[src/rtl/serial_sub_pkg.sv]
// ============================================================================
// Package  : serial_sub_pkg
// Purpose  : Shared state encoding and default width for the bit-serial subtractor.
// Revision : 1.0 - initial release
// ============================================================================
`default_nettype none

package serial_sub_pkg;

  localparam int unsigned c_DEFAULT_WIDTH = 4;

  typedef enum logic [1:0] {
    S_IDLE  = 2'd0,
    S_SHIFT = 2'd1,
    S_DONE  = 2'd2
  } state_t;

endpackage : serial_sub_pkg

`default_nettype wire

[src/rtl/full_subtractor_1_bit.sv]
// ============================================================================
// Module   : full_subtractor_1_bit
// Purpose  : Combinational one-bit full subtractor, d = a - b - bin.
// Revision : 1.0 - initial release
// ============================================================================
`default_nettype none

module full_subtractor_1_bit (
  input  logic a,
  input  logic b,
  input  logic bin,
  output logic d,
  output logic bout
);

  assign d    = a ^ b ^ bin;
  assign bout = (~a & b) | (~(a ^ b) & bin);

endmodule : full_subtractor_1_bit

`default_nettype wire

[src/rtl/serial_subtractor_4_bit.sv]
// ============================================================================
// Module   : serial_subtractor_4_bit
// Purpose  : Bit-serial D = A - B - Bin, LSB first, start/done handshake.
//            Define SUB_OVF_EN to add the signed-overflow output V.
// Revision : 1.0 - initial release
// ============================================================================
`default_nettype none

module serial_subtractor_4_bit
  import serial_sub_pkg::*;
#(
  parameter int unsigned WIDTH = c_DEFAULT_WIDTH
) (
  input  logic             clk,
  input  logic             rst_n,
  input  logic             start,
  input  logic [WIDTH-1:0] A,
  input  logic [WIDTH-1:0] B,
  input  logic             Bin,
  output logic             busy,
  output logic             done,
  output logic [WIDTH-1:0] D,
  output logic             Bout
`ifdef SUB_OVF_EN
  ,
  output logic             V
`endif
);

  localparam int unsigned CW = $clog2(WIDTH + 1);
  localparam logic [CW-1:0] c_LAST_STEP = CW'(WIDTH - 1);

  state_t           state_q;
  logic [WIDTH-1:0] a_q;
  logic [WIDTH-1:0] b_q;
  logic [WIDTH-1:0] d_q;
  logic [CW-1:0]    cnt_q;
  logic             br_q;
  logic             busy_q;
  logic             done_q;
  logic             bout_q;
  logic             diff_bit;
  logic             br_d;

`ifdef SUB_OVF_EN
  logic a_msb_q;
  logic b_msb_q;
  logic v_q;
  assign V = v_q;
`endif

  full_subtractor_1_bit u_fs (
    .a    (a_q[0]),
    .b    (b_q[0]),
    .bin  (br_q),
    .d    (diff_bit),
    .bout (br_d)
  );

  always_ff @(posedge clk) begin
    if (!rst_n) begin
      state_q <= S_IDLE;
      a_q     <= '0;
      b_q     <= '0;
      d_q     <= '0;
      cnt_q   <= '0;
      br_q    <= 1'b0;
      busy_q  <= 1'b0;
      done_q  <= 1'b0;
      bout_q  <= 1'b0;
`ifdef SUB_OVF_EN
      a_msb_q <= 1'b0;
      b_msb_q <= 1'b0;
      v_q     <= 1'b0;
`endif
    end else begin
      done_q <= 1'b0;
      case (state_q)
        S_IDLE: begin
          if (start) begin
            a_q     <= A;
            b_q     <= B;
            br_q    <= Bin;
            d_q     <= '0;
            cnt_q   <= '0;
            busy_q  <= 1'b1;
            state_q <= S_SHIFT;
`ifdef SUB_OVF_EN
            a_msb_q <= A[WIDTH-1];
            b_msb_q <= B[WIDTH-1];
            v_q     <= 1'b0;
`endif
          end
        end
        S_SHIFT: begin
          // Difference bits enter at the MSB so D is LSB-aligned after WIDTH steps.
          d_q   <= {diff_bit, d_q[WIDTH-1:1]};
          a_q   <= a_q >> 1;
          b_q   <= b_q >> 1;
          br_q  <= br_d;
          cnt_q <= cnt_q + 1'b1;
          if (cnt_q == c_LAST_STEP) begin
            state_q <= S_DONE;
            done_q  <= 1'b1;
            bout_q  <= br_d;
`ifdef SUB_OVF_EN
            v_q     <= (a_msb_q ^ b_msb_q) & (a_msb_q ^ diff_bit);
`endif
          end
        end
        S_DONE: begin
          busy_q  <= 1'b0;
          state_q <= S_IDLE;
        end
        default: begin
          busy_q  <= 1'b0;
          state_q <= S_IDLE;
        end
      endcase
    end
  end

  assign busy = busy_q;
  assign done = done_q;
  assign D    = d_q;
  assign Bout = bout_q;

endmodule : serial_subtractor_4_bit

`default_nettype wire
[config.mk]
export PLATFORM = asap7
export DESIGN_NAME = serial_subtractor_4_bit
export DESIGN_NICKNAME = d
export VERILOG_FILES = /design/src/rtl/serial_sub_pkg.sv /design/src/rtl/full_subtractor_1_bit.sv /design/src/rtl/serial_subtractor_4_bit.sv
export SDC_FILE = /design/constraint.sdc
export NUM_CORES = 1
export LEC_CHECK = 0
export BUFFER_PORTS_ARGS = -buffer_cell BUFx2_ASAP7_75t_R
export CAP_MARGIN = 20
export CORE_UTILIZATION = 30
export CORNER = BC
export CTS_CLUSTER_SIZE = 20
export DETAILED_ROUTE_END_ITERATION = 16
export GPL_ROUTABILITY_DRIVEN = 0
export PLACE_DENSITY = 0.58
export SLEW_MARGIN = 20
export SYNTH_ARGS = -nofsm -noshare
export SYNTH_HDL_FRONTEND = slang
export SYNTH_SLANG_ARGS = --single-unit
[constraint.sdc]
# times in ps, capacitances in fF
create_clock -name clk -period 155 [get_ports clk]
set_input_delay 31 -clock clk [delete_from_list [all_inputs] [get_ports clk]]
set_output_delay 31 -clock clk [all_outputs]
set_load 2 [all_outputs]
==> results of run 1 <==
-- final timing paths --
kind         startpoint          to  slack [ps]  cells after the start
max          state_q[0]      b_q[0]           4                      4
min               start  state_q[0]          21                      2
max reg2reg  state_q[0]      b_q[0]           4                      4
min reg2reg        Bout        Bout          52                      2
-- through the flow --
step	std cells	instance area [sq um]	TNS, ps	utilization (%)
after floorplan	106	14.3	0	-
after global placement	171	16.8	0	36.3
after detailed placement	171	16.8	-0.386	36.3
after CTS	175	17.1	0	36.9
after global routing	176	17.2	0	37.2
final	176	17.2	0	37.2
-- worst reg2reg max path, delay by kind of cell (launching register included) --
kind,cells,stage delay (ps)
flip-flops,1,48
AO/OA/AOI/OAI,3,80
buffers and inverters,1,16
-- Yosys cell counts --
| cell type | count |
|---|---|
| NOR2x1_ASAP7_75t_R | 2 |
| NAND2x1_ASAP7_75t_R | 7 |
| INVx4_ASAP7_75t_R | 1 |
| OR4x2_ASAP7_75t_R | 1 |
| FAx1_ASAP7_75t_R | 1 |
| INVx1_ASAP7_75t_R | 12 |
| AO32x1_ASAP7_75t_R | 4 |
| DFFHQNx1_ASAP7_75t_R | 21 |
| AND3x1_ASAP7_75t_R | 1 |
| AND5x2_ASAP7_75t_R | 1 |
| AND4x2_ASAP7_75t_R | 3 |
| AND2x2_ASAP7_75t_R | 16 |
| OA211x2_ASAP7_75t_R | 8 |
| OA21x2_ASAP7_75t_R | 11 |
| BUFx3_ASAP7_75t_R | 2 |
| OAI21x1_ASAP7_75t_R | 8 |
| BUFx2_ASAP7_75t_R | 3 |
| BUFx6f_ASAP7_75t_R | 2 |
| AO21x1_ASAP7_75t_R | 2 |
-- cells in the final DEF (no fill, tap or decap) --
master,netlist,routed
BUFx2_ASAP7_75t_R,3,22
BUFx6f_ASAP7_75t_R,2,2
FAx1_ASAP7_75t_R,1,1
INVx1_ASAP7_75t_R,12,12
OAI21x1_ASAP7_75t_R,8,8
NAND2x1_ASAP7_75t_R,7,7
OR4x2_ASAP7_75t_R,1,1
NOR2x1_ASAP7_75t_R,2,2
INVx4_ASAP7_75t_R,1,1
AO21x1_ASAP7_75t_R,2,2
OA21x2_ASAP7_75t_R,11,11
AO32x1_ASAP7_75t_R,4,4
BUFx3_ASAP7_75t_R,2,3
AND2x2_ASAP7_75t_R,16,16
DFFHQNx1_ASAP7_75t_R,21,21
OA211x2_ASAP7_75t_R,8,8
AND4x2_ASAP7_75t_R,3,3
AND3x1_ASAP7_75t_R,1,1
AND5x2_ASAP7_75t_R,1,1
-- timing repair --
action / 4_1_cts / 5_1_grt
setup buffers: 0 / 1
endpoints found under the setup margin: 0 / 4
gates resized for setup: 0 / 0
-- sequential cells by signal, summed over array words and instances, names as in the netlist --
register	cells
done	1
state_q	2
b_q	4
br_q	1
cnt_q	3
a_q	4
D	4
Bout	1
busy	1
-- area by class of cell --
class                   count  area share (%)
clock buffers               4            1.69
multi-input cells          65            39.9
inverters                  13            3.56
flip-flops and latches     21            35.6
repair buffers             23            10.8
well taps                  50            8.47
-- where the power goes --
group          switching [W]  total (W)  internal, W  leakage, nW
Sequential        0.00000761   0.000223     0.000216         3.41
Clock              0.0000608  0.0000954    0.0000346        0.174
Combinational      0.0000358  0.0000753    0.0000395         6.93
-- layer usage --
layer,track usage (%),part of all wire (%),up-vias
M7,0,0,-
M2,8.79,44,482
M1,-,-,396
M6,0,0,0
M5,1.72,3.1,0
M3,6.24,43,42
M4,1.90,8.9,9
-- kinds of logic (layout without fill, tap and decap cells) --
family | count (synthesis) | in the layout | synth area share (%)
DFF | 21 | 21 | 42.9
and+or+nand+nor | 31 | 31 | 21.2
AOI/OAI and AO/OA | 33 | 33 | 25.4
adders and majority gates | 1 | 1 | 1.43
buffers and inverters | 20 | 40 | 9.08
==> load_flow_metrics.sql, run 1 <==
INSERT INTO impl_metrics (metric_group, metric, value, unit) VALUES
('drt', 'drt-wirelength-per-cell', '1.28', 'microns'),
('clocking', 'cts_tree', 'done', ''),
('drt', 'number_of_drc_violations_after_detailed_routing_iteration_0', '44', ''),
('timing', 'worst_slack', '3.82', 'ps'),
('finish', 'ratio_of_cells_with_drive_above_1_in_the_final_layout', '54.0', '%'),
('setup_path', 'critPathMaxStageDelay', '48', 'ps'),
('floorplanning', 'die_h', '8.90', 'microns'),
('global_route', 'number_of_global_route_vias_before_repair', '883', ''),
('timing', 'post-route-period-util', '97.5', '%'),
('power_and_ir_drop', 'max-vdd-ir-drop', '3.77', 'mV'),
('setup_path', 'startpoint_type', 'flop', ''),
('finish', 'area.growth.synth_to_final', '20.5', '%'),
('timing', 'fin_skew', '2.75', 'ps'),
('clocking', 'cts.reportedPaths.clkPinSlew', '26', 'ps'),
('run', 'drv.max_cap_violation_count', '0', ''),
('drt', 'finalWirelength', '225', 'microns'),
('synthesis', 'ys_warn_count', '1', ''),
('setup_path', 'crit_path_end_kind', 'flop', ''),
('drt', 'wl_m2', '99', 'microns'),
('drt', 'antenna_nets_post_route', '0', ''),
('setup_path', 'arrival_time_of_the_worst_setup_path', '178', 'ps'),
('power_and_ir_drop', 'leak', '10.5', 'nW'),
('global_route', 'grt_usage', '3.78', '%'),
('placed_design', 'numPortBuffers', '18', ''),
('clocking', 'cts-root-buf', 'BUFx2_ASAP7_75t_R', ''),
('run_status', 'run_status', 'completed', ''),
('synthesis', 'synth_area_leaders', 'DFFHQNx1_ASAP7_75t_R 43%, AND2x2_ASAP7_75t_R 9.8%, OA21x2_ASAP7_75t_R 7.9%', ''),
('timing', 'rsz0062_at_grt', 'false', ''),
('drt', 'wl_m3', '97', 'microns'),
('drt', 'num_vias', '929', ''),
('finish', 'diodes', '0', ''),
('finish', 'filler_cell_count_in_the_final_layout', '237', ''),
('placed_design', 'place_ws', '-0.334', 'ps'),
('floorplanning', 'chipWidth', '8.90', 'microns'),
('clocking', 'cts-buffers-inserted', '3', ''),
('synthesis', 'synthDistinctLibCells', '19', ''),
('timing', 'final_period_minus_worst_setup_slack', '151', 'ps'),
('floorplanning', 'start_util', '30.9', '%'),
('setup_path', 'critical_path_peak_fanout', '12', ''),
('clocking', 'h-tree-depth', '1', ''),
('drt', 'route.detailed.drc', '0', ''),
('timing', 'timing_worst_slew_pin_value', '50.1', 'ps'),
('timing', 'setup_viol', '0', ''),
('clocking', 'clk_path_buf_depth', '2', ''),
('setup_path', 'crit_slowest_cell', 'DFFHQNx1_ASAP7_75t_R', ''),
('placed_design', 'dp_hpwl', '169', 'microns'),
('drt', 'drtPass1Iterations', '2', ''),
('timing', 'max_freq', '6610', 'MHz'),
('setup_path', 'critPathRequiredTime', '182', 'ps'),
('synthesis', 'synth.top_cell.area_share', '42.9', '%'),
('synthesis', 'ys_seq_area_share', '42.9', '%'),
('min_path', 'path_type_of_the_worst_min_delay_path', 'in2reg', ''),
('synthesis', 'yosysTopAreaCell', 'DFFHQNx1_ASAP7_75t_R', ''),
('global_route', 'grt_overflow', '0', ''),
('synthesis', 'synthesis.nets', '119', ''),
('synthesis', 'netlist_instances', '106', ''),
('finish', 'final_nets', '140', ''),
('timing', 'slew_violations', '0', ''),
('setup_path', 'cp_cell_sequence', 'INVx4, OA21x2, OA21x2, OA21x2', ''),
('clocking', 'worstSkewPairLatency', '34', 'ps'),
('power_and_ir_drop', 'power', '0.000394', 'W'),
('timing', 'finalHoldViolCount', '0', ''),
('floorplanning', 'rows', '25', ''),
('setup_path', 'cell_family_with_most_cp_delay', 'compound AO/OA/AOI/OAI gates', ''),
('finish', 'multi_input_area', '6.87', 'sq um'),
('clocking', 'tritoncts_num_sinks', '21', ''),
('finish', 'seq_area', '6.12', 'sq um'),
('drt', 'routed-wl-m4', '20', 'microns'),
('power_and_ir_drop', 'power_dens_cells', '22900', 'nW/um^2'),
('floorplanning', 'dieArea', '79.2', 'sq um'),
('synthesis', 'mean_instance_size_in_the_synthesized_netlist', '0.135', 'sq um'),
('floorplanning', 'design.portCount', '19', ''),
('floorplanning', 'area_inside_the_core_boundary', '46.3', 'sq um'),
('timing', 'holdWs', '21.0', 'ps'),
('clocking', 'cts.hold.buffers_added', '0', ''),
('setup_path', 'critPathMostFrequentCell', 'OA21x2_ASAP7_75t_R', ''),
('setup_path', 'timing.critical_path.buf_inv', '1', ''),
('global_route', 'grt_start_max_net_pins', '21', ''),
('synthesis', 'synth_seq_cells', '21', ''),
('setup_path', 'path_class', 'reg2reg', ''),
('timing', 'slew_headroom', '84.3', '%'),
('synthesis', 'synth_area', '14.3', 'sq um'),
('global_route', 'grt_first_pass_wirelength', '378', 'microns'),
('drt', 'viasPerCell', '5.28', '');
(Power assumes the default switching activity.)
==> inputs of run 2 (changes only) <==
Settings changed: CELL_PAD_IN_SITES_DETAIL_PLACEMENT from default to 1, CELL_PAD_IN_SITES_GLOBAL_PLACEMENT from default to 1, PLACE_DENSITY 0.58 to 0.68.
==> load_flow_metrics.sql, run 2 (synthesis gave the netlist of run 1 again) <==
INSERT INTO impl_metrics (metric_group, metric, value, unit) VALUES
('setup_path', 'crit_slowest_cell', 'DFFHQNx1_ASAP7_75t_R', ''),
('timing', 'timing_worst_slew_pin_value', '50.4', 'ps'),
('timing', 'slew_violations', '0', ''),
('power_and_ir_drop', 'leak', '10.6', 'nW'),
('timing', 'slew_headroom', '84.3', '%'),
('placed_design', 'dp_hpwl', '188', 'microns'),
('global_route', 'number_of_global_route_vias_before_repair', '1014', ''),
('finish', 'area.growth.synth_to_final', '21.1', '%'),
('floorplanning', 'die_h', '8.90', 'microns'),
('finish', 'design_area', '17.3', 'sq um'),
('placed_design', 'number_of_placed_instances_taps_included', '172', ''),
('finish', 'diodes', '0', ''),
('clocking', 'worstSkewPairLatency', '35', 'ps'),
('floorplanning', 'start_util', '30.9', '%'),
('timing', 'setup_viol', '0', ''),
('drt', 'drt-wirelength-per-cell', '1.36', 'microns'),
('finish', 'ratio_of_cells_with_drive_above_1_in_the_final_layout', '54.3', '%'),
('setup_path', 'startpoint_type', 'flop', ''),
('min_path', 'path_type_of_the_worst_min_delay_path', 'in2reg', ''),
('clocking', 'clk_path_buf_depth', '2', ''),
('setup_path', 'path_class', 'reg2reg', ''),
('clocking', 'cts.hold.buffers_added', '0', ''),
('finish', 'most-common-layout-cells', '22 x BUFx2_ASAP7_75t_R, 21 x DFFHQNx1_ASAP7_75t_R, 16 x AND2x2_ASAP7_75t_R, 12 x INVx1_ASAP7_75t_R, 11 x OA21x2_ASAP7_75t_R', ''),
('setup_path', 'critPathMostFrequentCell', 'OA21x2_ASAP7_75t_R', ''),
('timing', 'holdWs', '19.8', 'ps'),
('clocking', 'h-tree-depth', '1', ''),
('floorplanning', 'rows', '25', ''),
('global_route', 'grt_usage', '4.12', '%'),
('clocking', 'cts_tree', 'done', ''),
('drt', 'num_vias', '961', ''),
('power_and_ir_drop', 'max-vdd-ir-drop', '4.00', 'mV'),
('drt', 'route.detailed.drc', '0', ''),
('drt', 'antenna_nets_post_route', '0', ''),
('global_route', 'grt_first_pass_wirelength', '416', 'microns'),
('run', 'drv.max_cap_violation_count', '0', ''),
('setup_path', 'critPathRequiredTime', '183', 'ps'),
('drt', 'viasPerCell', '5.43', ''),
('setup_path', 'arrival_time_of_the_worst_setup_path', '176', 'ps'),
('clocking', 'tritoncts_num_sinks', '21', ''),
('global_route', 'grt_overflow', '0', ''),
('clocking', 'cts-root-buf', 'BUFx2_ASAP7_75t_R', ''),
('timing', 'fin_skew', '2.89', 'ps'),
('timing', 'rsz0062_at_grt', 'false', ''),
('finish', 'layout_commonest_cell', 'BUFx2_ASAP7_75t_R', ''),
('global_route', 'grt_start_max_net_pins', '21', ''),
('power_and_ir_drop', 'power_dens_cells', '23000', 'nW/um^2'),
('run_status', 'run_status', 'completed', ''),
('setup_path', 'crit_path_end_kind', 'flop', ''),
('timing', 'final_period_minus_worst_setup_slack', '148', 'ps'),
('finish', 'final_nets', '141', ''),
('drt', 'drtPass1Iterations', '2', ''),
('timing', 'tns', '0', 'ps'),
('floorplanning', 'design.portCount', '19', ''),
('setup_path', 'reg2reg_slack', '7', 'ps'),
('timing', 'finalHoldViolCount', '0', ''),
('finish', 'filler_cell_count_in_the_final_layout', '294', ''),
('floorplanning', 'area_inside_the_core_boundary', '46.3', 'sq um'),
('setup_path', 'cp_cell_sequence', 'INVx4, OA21x2, OA21x2, OA21x2', ''),
('setup_path', 'critical_path_peak_fanout', '11', ''),
('setup_path', 'critPathMaxStageDelay', '49', 'ps'),
('timing', 'post-route-period-util', '95.2', '%'),
('placed_design', 'numPortBuffers', '18', ''),
('drt', 'number_of_drc_violations_after_detailed_routing_iteration_0', '24', ''),
('placed_design', 'placed_area', '16.9', 'sq um'),
('timing', 'max_freq', '6780', 'MHz'),
('floorplanning', 'dieArea', '79.2', 'sq um'),
('drt', 'finalWirelength', '241', 'microns'),
('finish', 'instances_no_fill', '177', ''),
('clocking', 'cts-buffers-inserted', '3', ''),
('clocking', 'cts.reportedPaths.clkPinSlew', '27', 'ps'),
('floorplanning', 'chipWidth', '8.90', 'microns');
run 2: cell types whose count changed in the layout (fill, tap and decap cells not counted):
cell and change:
BUFx3_ASAP7_75t_R +1
run 2: metrics by stage:
step | power (W) | utilization [%] | setup slack (ps)
detailed placement | 0.000307 | 36.4 | 1.46
CTS | 0.000398 | 37.1 | 4.10
finish | 0.000398 | 37.4 | 7.44
global placement | 0.000306 | 36.4 | 5.03
floorplan | 0.000294 | - | 3.84
global route | 0.000412 | 37.4 | 3.92
run 2: path summary, 6_finish.rpt:
path,start,endpoint,depth (start not counted)
worst min-delay path,B[3],b_q[3],3
worst max-delay path,state_q[0],br_q,4
worst max register to register,state_q[0],br_q,4
worst min register to register,Bout,Bout,2
run 2: cell type report:
class / instances / area (sq um) / share of cell area (%)
Inverter: 13 / 0.612 / 3.54
Clock buffer: 4 / 0.292 / 1.68
Multi-Input combinational cell: 65 / 6.87 / 39.7
Sequential cell: 21 / 6.12 / 35.4
Tap cell: 50 / 1.46 / 8.42
Timing Repair Buffer: 24 / 1.95 / 11.3
run 2: power breakdown:
group	leakage (nW)	switching [W]	internal, W
combinational	7.00	0.0000357	0.0000403
sequential	3.41	0.00000776	0.000216
clock	0.174	0.0000639	0.0000347
run 2: metal layers:
layer	GRT usage [%]	vias up	wire length, microns
M4	1.96	8	19
M6	0	0	0
M5	1.27	0	4
M7	0	-	0
M1	-	398	-
M3	8.12	28	114
M2	8.66	527	102
run 2: worst max-delay path: cells and delay by family (launching register included):
family	cells	cell delay, ps
compound gates	3	76
flops	1	49
buf+inv	1	14
run 2: repair_timing:
action                                  CTS  global route
setup buffers                             0             1
gates resized for setup                   0             0
endpoints found under the setup margin    0             2
==> inputs of run 3 (changes only) <==
Settings changed: REMOVE_ABC_BUFFERS from default to 1.
==> load_flow_metrics.sql, run 3 (synthesis gave the netlist of run 1 again) <==
INSERT INTO impl_metrics (metric_group, metric, value, unit) VALUES
('clocking', 'cts-root-buf', 'BUFx2_ASAP7_75t_R', ''),
('global_route', 'grt_start_max_net_pins', '21', ''),
('drt', 'finalWirelength', '248', 'microns'),
('drt', 'drt-wirelength-per-cell', '1.41', 'microns'),
('setup_path', 'crit_slowest_cell', 'DFFHQNx1_ASAP7_75t_R', ''),
('floorplanning', 'design.portCount', '19', ''),
('clocking', 'clk_path_buf_depth', '2', ''),
('timing', 'rsz0062_at_grt', 'false', ''),
('min_path', 'hold_path.startpoint', 'A[3]', ''),
('setup_path', 'crit_path_end_kind', 'flop', ''),
('floorplanning', 'area_inside_the_core_boundary', '46.3', 'sq um'),
('floorplanning', 'die_h', '8.90', 'microns'),
('placed_design', 'dp_hpwl', '189', 'microns'),
('setup_path', 'cp_cell_sequence', 'INVx4, OAI21x1, AO32x1, AND2x2', ''),
('clocking', 'cts_setup_buffers', '0', ''),
('global_route', 'number_of_global_route_vias_before_repair', '1003', ''),
('floorplanning', 'rows', '25', ''),
('finish', 'most-common-layout-cells', '21 x DFFHQNx1_ASAP7_75t_R, 21 x BUFx2_ASAP7_75t_R, 16 x AND2x2_ASAP7_75t_R, 12 x INVx1_ASAP7_75t_R, 11 x OA21x2_ASAP7_75t_R', ''),
('drt', 'number_of_drc_violations_after_detailed_routing_iteration_0', '17', ''),
('finish', 'multi_input_area', '6.87', 'sq um'),
('power_and_ir_drop', 'leak', '10.6', 'nW'),
('clocking', 'h-tree-depth', '1', ''),
('power_and_ir_drop', 'max-vdd-ir-drop', '4.15', 'mV'),
('setup_path', 'crit_path_start', 'state_q[0]', ''),
('setup_path', 'path_class', 'reg2reg', ''),
('timing', 'holdWs', '20.3', 'ps'),
('timing', 'final_period_minus_worst_setup_slack', '150', 'ps'),
('power_and_ir_drop', 'power_dens_cells', '25100', 'nW/um^2'),
('timing', 'max_freq', '6670', 'MHz'),
('finish', 'filler_cell_count_in_the_final_layout', '274', ''),
('finish', 'ratio_of_cells_with_drive_above_1_in_the_final_layout', '54.0', '%'),
('global_route', 'grt_usage', '4.26', '%'),
('finish', 'post-route-util', '37.4', '%'),
('clocking', 'cts-buffers-inserted', '3', ''),
('placed_design', 'numPortBuffers', '18', ''),
('clocking', 'cts.hold.buffers_added', '0', ''),
('setup_path', 'arrival_time_of_the_worst_setup_path', '178', 'ps'),
('finish', 'final_nets', '140', ''),
('drt', 'drtPass1Iterations', '3', ''),
('timing', 'slew_headroom', '77.9', '%'),
('clocking', 'tritoncts_num_sinks', '21', ''),
('setup_path', 'regToRegStartpoint', 'state_q[0]', ''),
('drt', 'viasPerCell', '5.45', ''),
('setup_path', 'startpoint_type', 'flop', ''),
('timing', 'fin_skew', '2.28', 'ps'),
('global_route', 'grt_first_pass_wirelength', '419', 'microns'),
('timing', 'post-route-period-util', '96.7', '%'),
('global_route', 'grt_overflow', '0', ''),
('finish', 'seq_area', '6.12', 'sq um'),
('floorplanning', 'dieArea', '79.2', 'sq um'),
('timing', 'setup_viol', '0', ''),
('timing', 'slew_violations', '0', ''),
('setup_path', 'critPathRequiredTime', '183', 'ps'),
('clocking', 'cts_tree', 'done', ''),
('timing', 'timing_worst_slew_pin_value', '70.7', 'ps'),
('run_status', 'run_status', 'completed', ''),
('clocking', 'cts.reportedPaths.clkPinSlew', '27', 'ps'),
('finish', 'area.growth.synth_to_final', '21.2', '%'),
('drt', 'num_vias', '960', ''),
('drt', 'antenna_nets_post_route', '0', ''),
('clocking', 'worstSkewPairLatency', '35', 'ps'),
('clocking', 'cts_resized', '0', ''),
('drt', 'route.detailed.drc', '0', ''),
('timing', 'finalHoldViolCount', '0', ''),
('setup_path', 'critPathMaxStageDelay', '50', 'ps'),
('setup_path', 'critical_path_peak_fanout', '12', ''),
('floorplanning', 'chipWidth', '8.90', 'microns'),
('finish', 'diodes', '0', ''),
('floorplanning', 'start_util', '30.9', '%'),
('run', 'drv.max_cap_violation_count', '0', ''),
('min_path', 'path_type_of_the_worst_min_delay_path', 'in2reg', '');
-- run 3: cell types whose count changed in the layout (fill, tap and decap cells not counted) --
cell                change
BUFx12_ASAP7_75t_R      +1
BUFx2_ASAP7_75t_R       -1
BUFx6f_ASAP7_75t_R      -1
-- run 3: path summary, 6_finish.rpt --
path             to  slack (ps)  depth (start not counted)
max reg2reg    D[2]           5                          4
max            D[2]           5                          4
min reg2reg    Bout          53                          2
min          a_q[3]          20                          3
-- run 3: area by class of cell --
type | count | area share (%)
timing repair buffer | 23 | 10.4
inverter | 13 | 3.54
multi-input combinational | 65 | 39.6
clock buffer | 4 | 2.61
sequential | 21 | 35.4
tap | 50 | 8.42
-- run 3: worst max-delay path, delay by kind of cell, from the launching register on --
kind	cells	cell delay (ps)
AOI/OAI and AO/OA	2	65
buffers and inverters	1	11
DFF	1	50
and+or+nand+nor	1	15
-- run 3: where the power goes --
part	total, W	leakage (nW)	switching (W)	internal, W
Combinational	0.0000748	6.87	0.0000358	0.0000390
Sequential	0.000224	3.41	0.00000783	0.000216
Clock	0.000136	0.359	0.0000658	0.0000701
Total	0.000434	10.6	0.000109	0.000325
-- run 3: layer usage --
metal,vias up,routed length (microns),global-route usage (%)
M5,0,12,2.27
M3,40,117,8.24
M6,0,0,0
M2,514,99,8.49
M7,-,0,0
M4,10,19,1.85
M1,396,-,-
-- run 3: stage by stage --
step	instance area (sq um)	worst slack (ps)	power, W	TNS [ps]	cells
floorplan	13.6	-18.4	0.000286	-123	99
global placement	16.9	6.87	0.000306	0	172
detailed placement	16.9	4.00	0.000307	0	172
CTS	17.3	5.87	0.000438	0	176
global route	17.3	1.27	0.000448	0	176
finish	17.3	5.11	0.000434	0	176
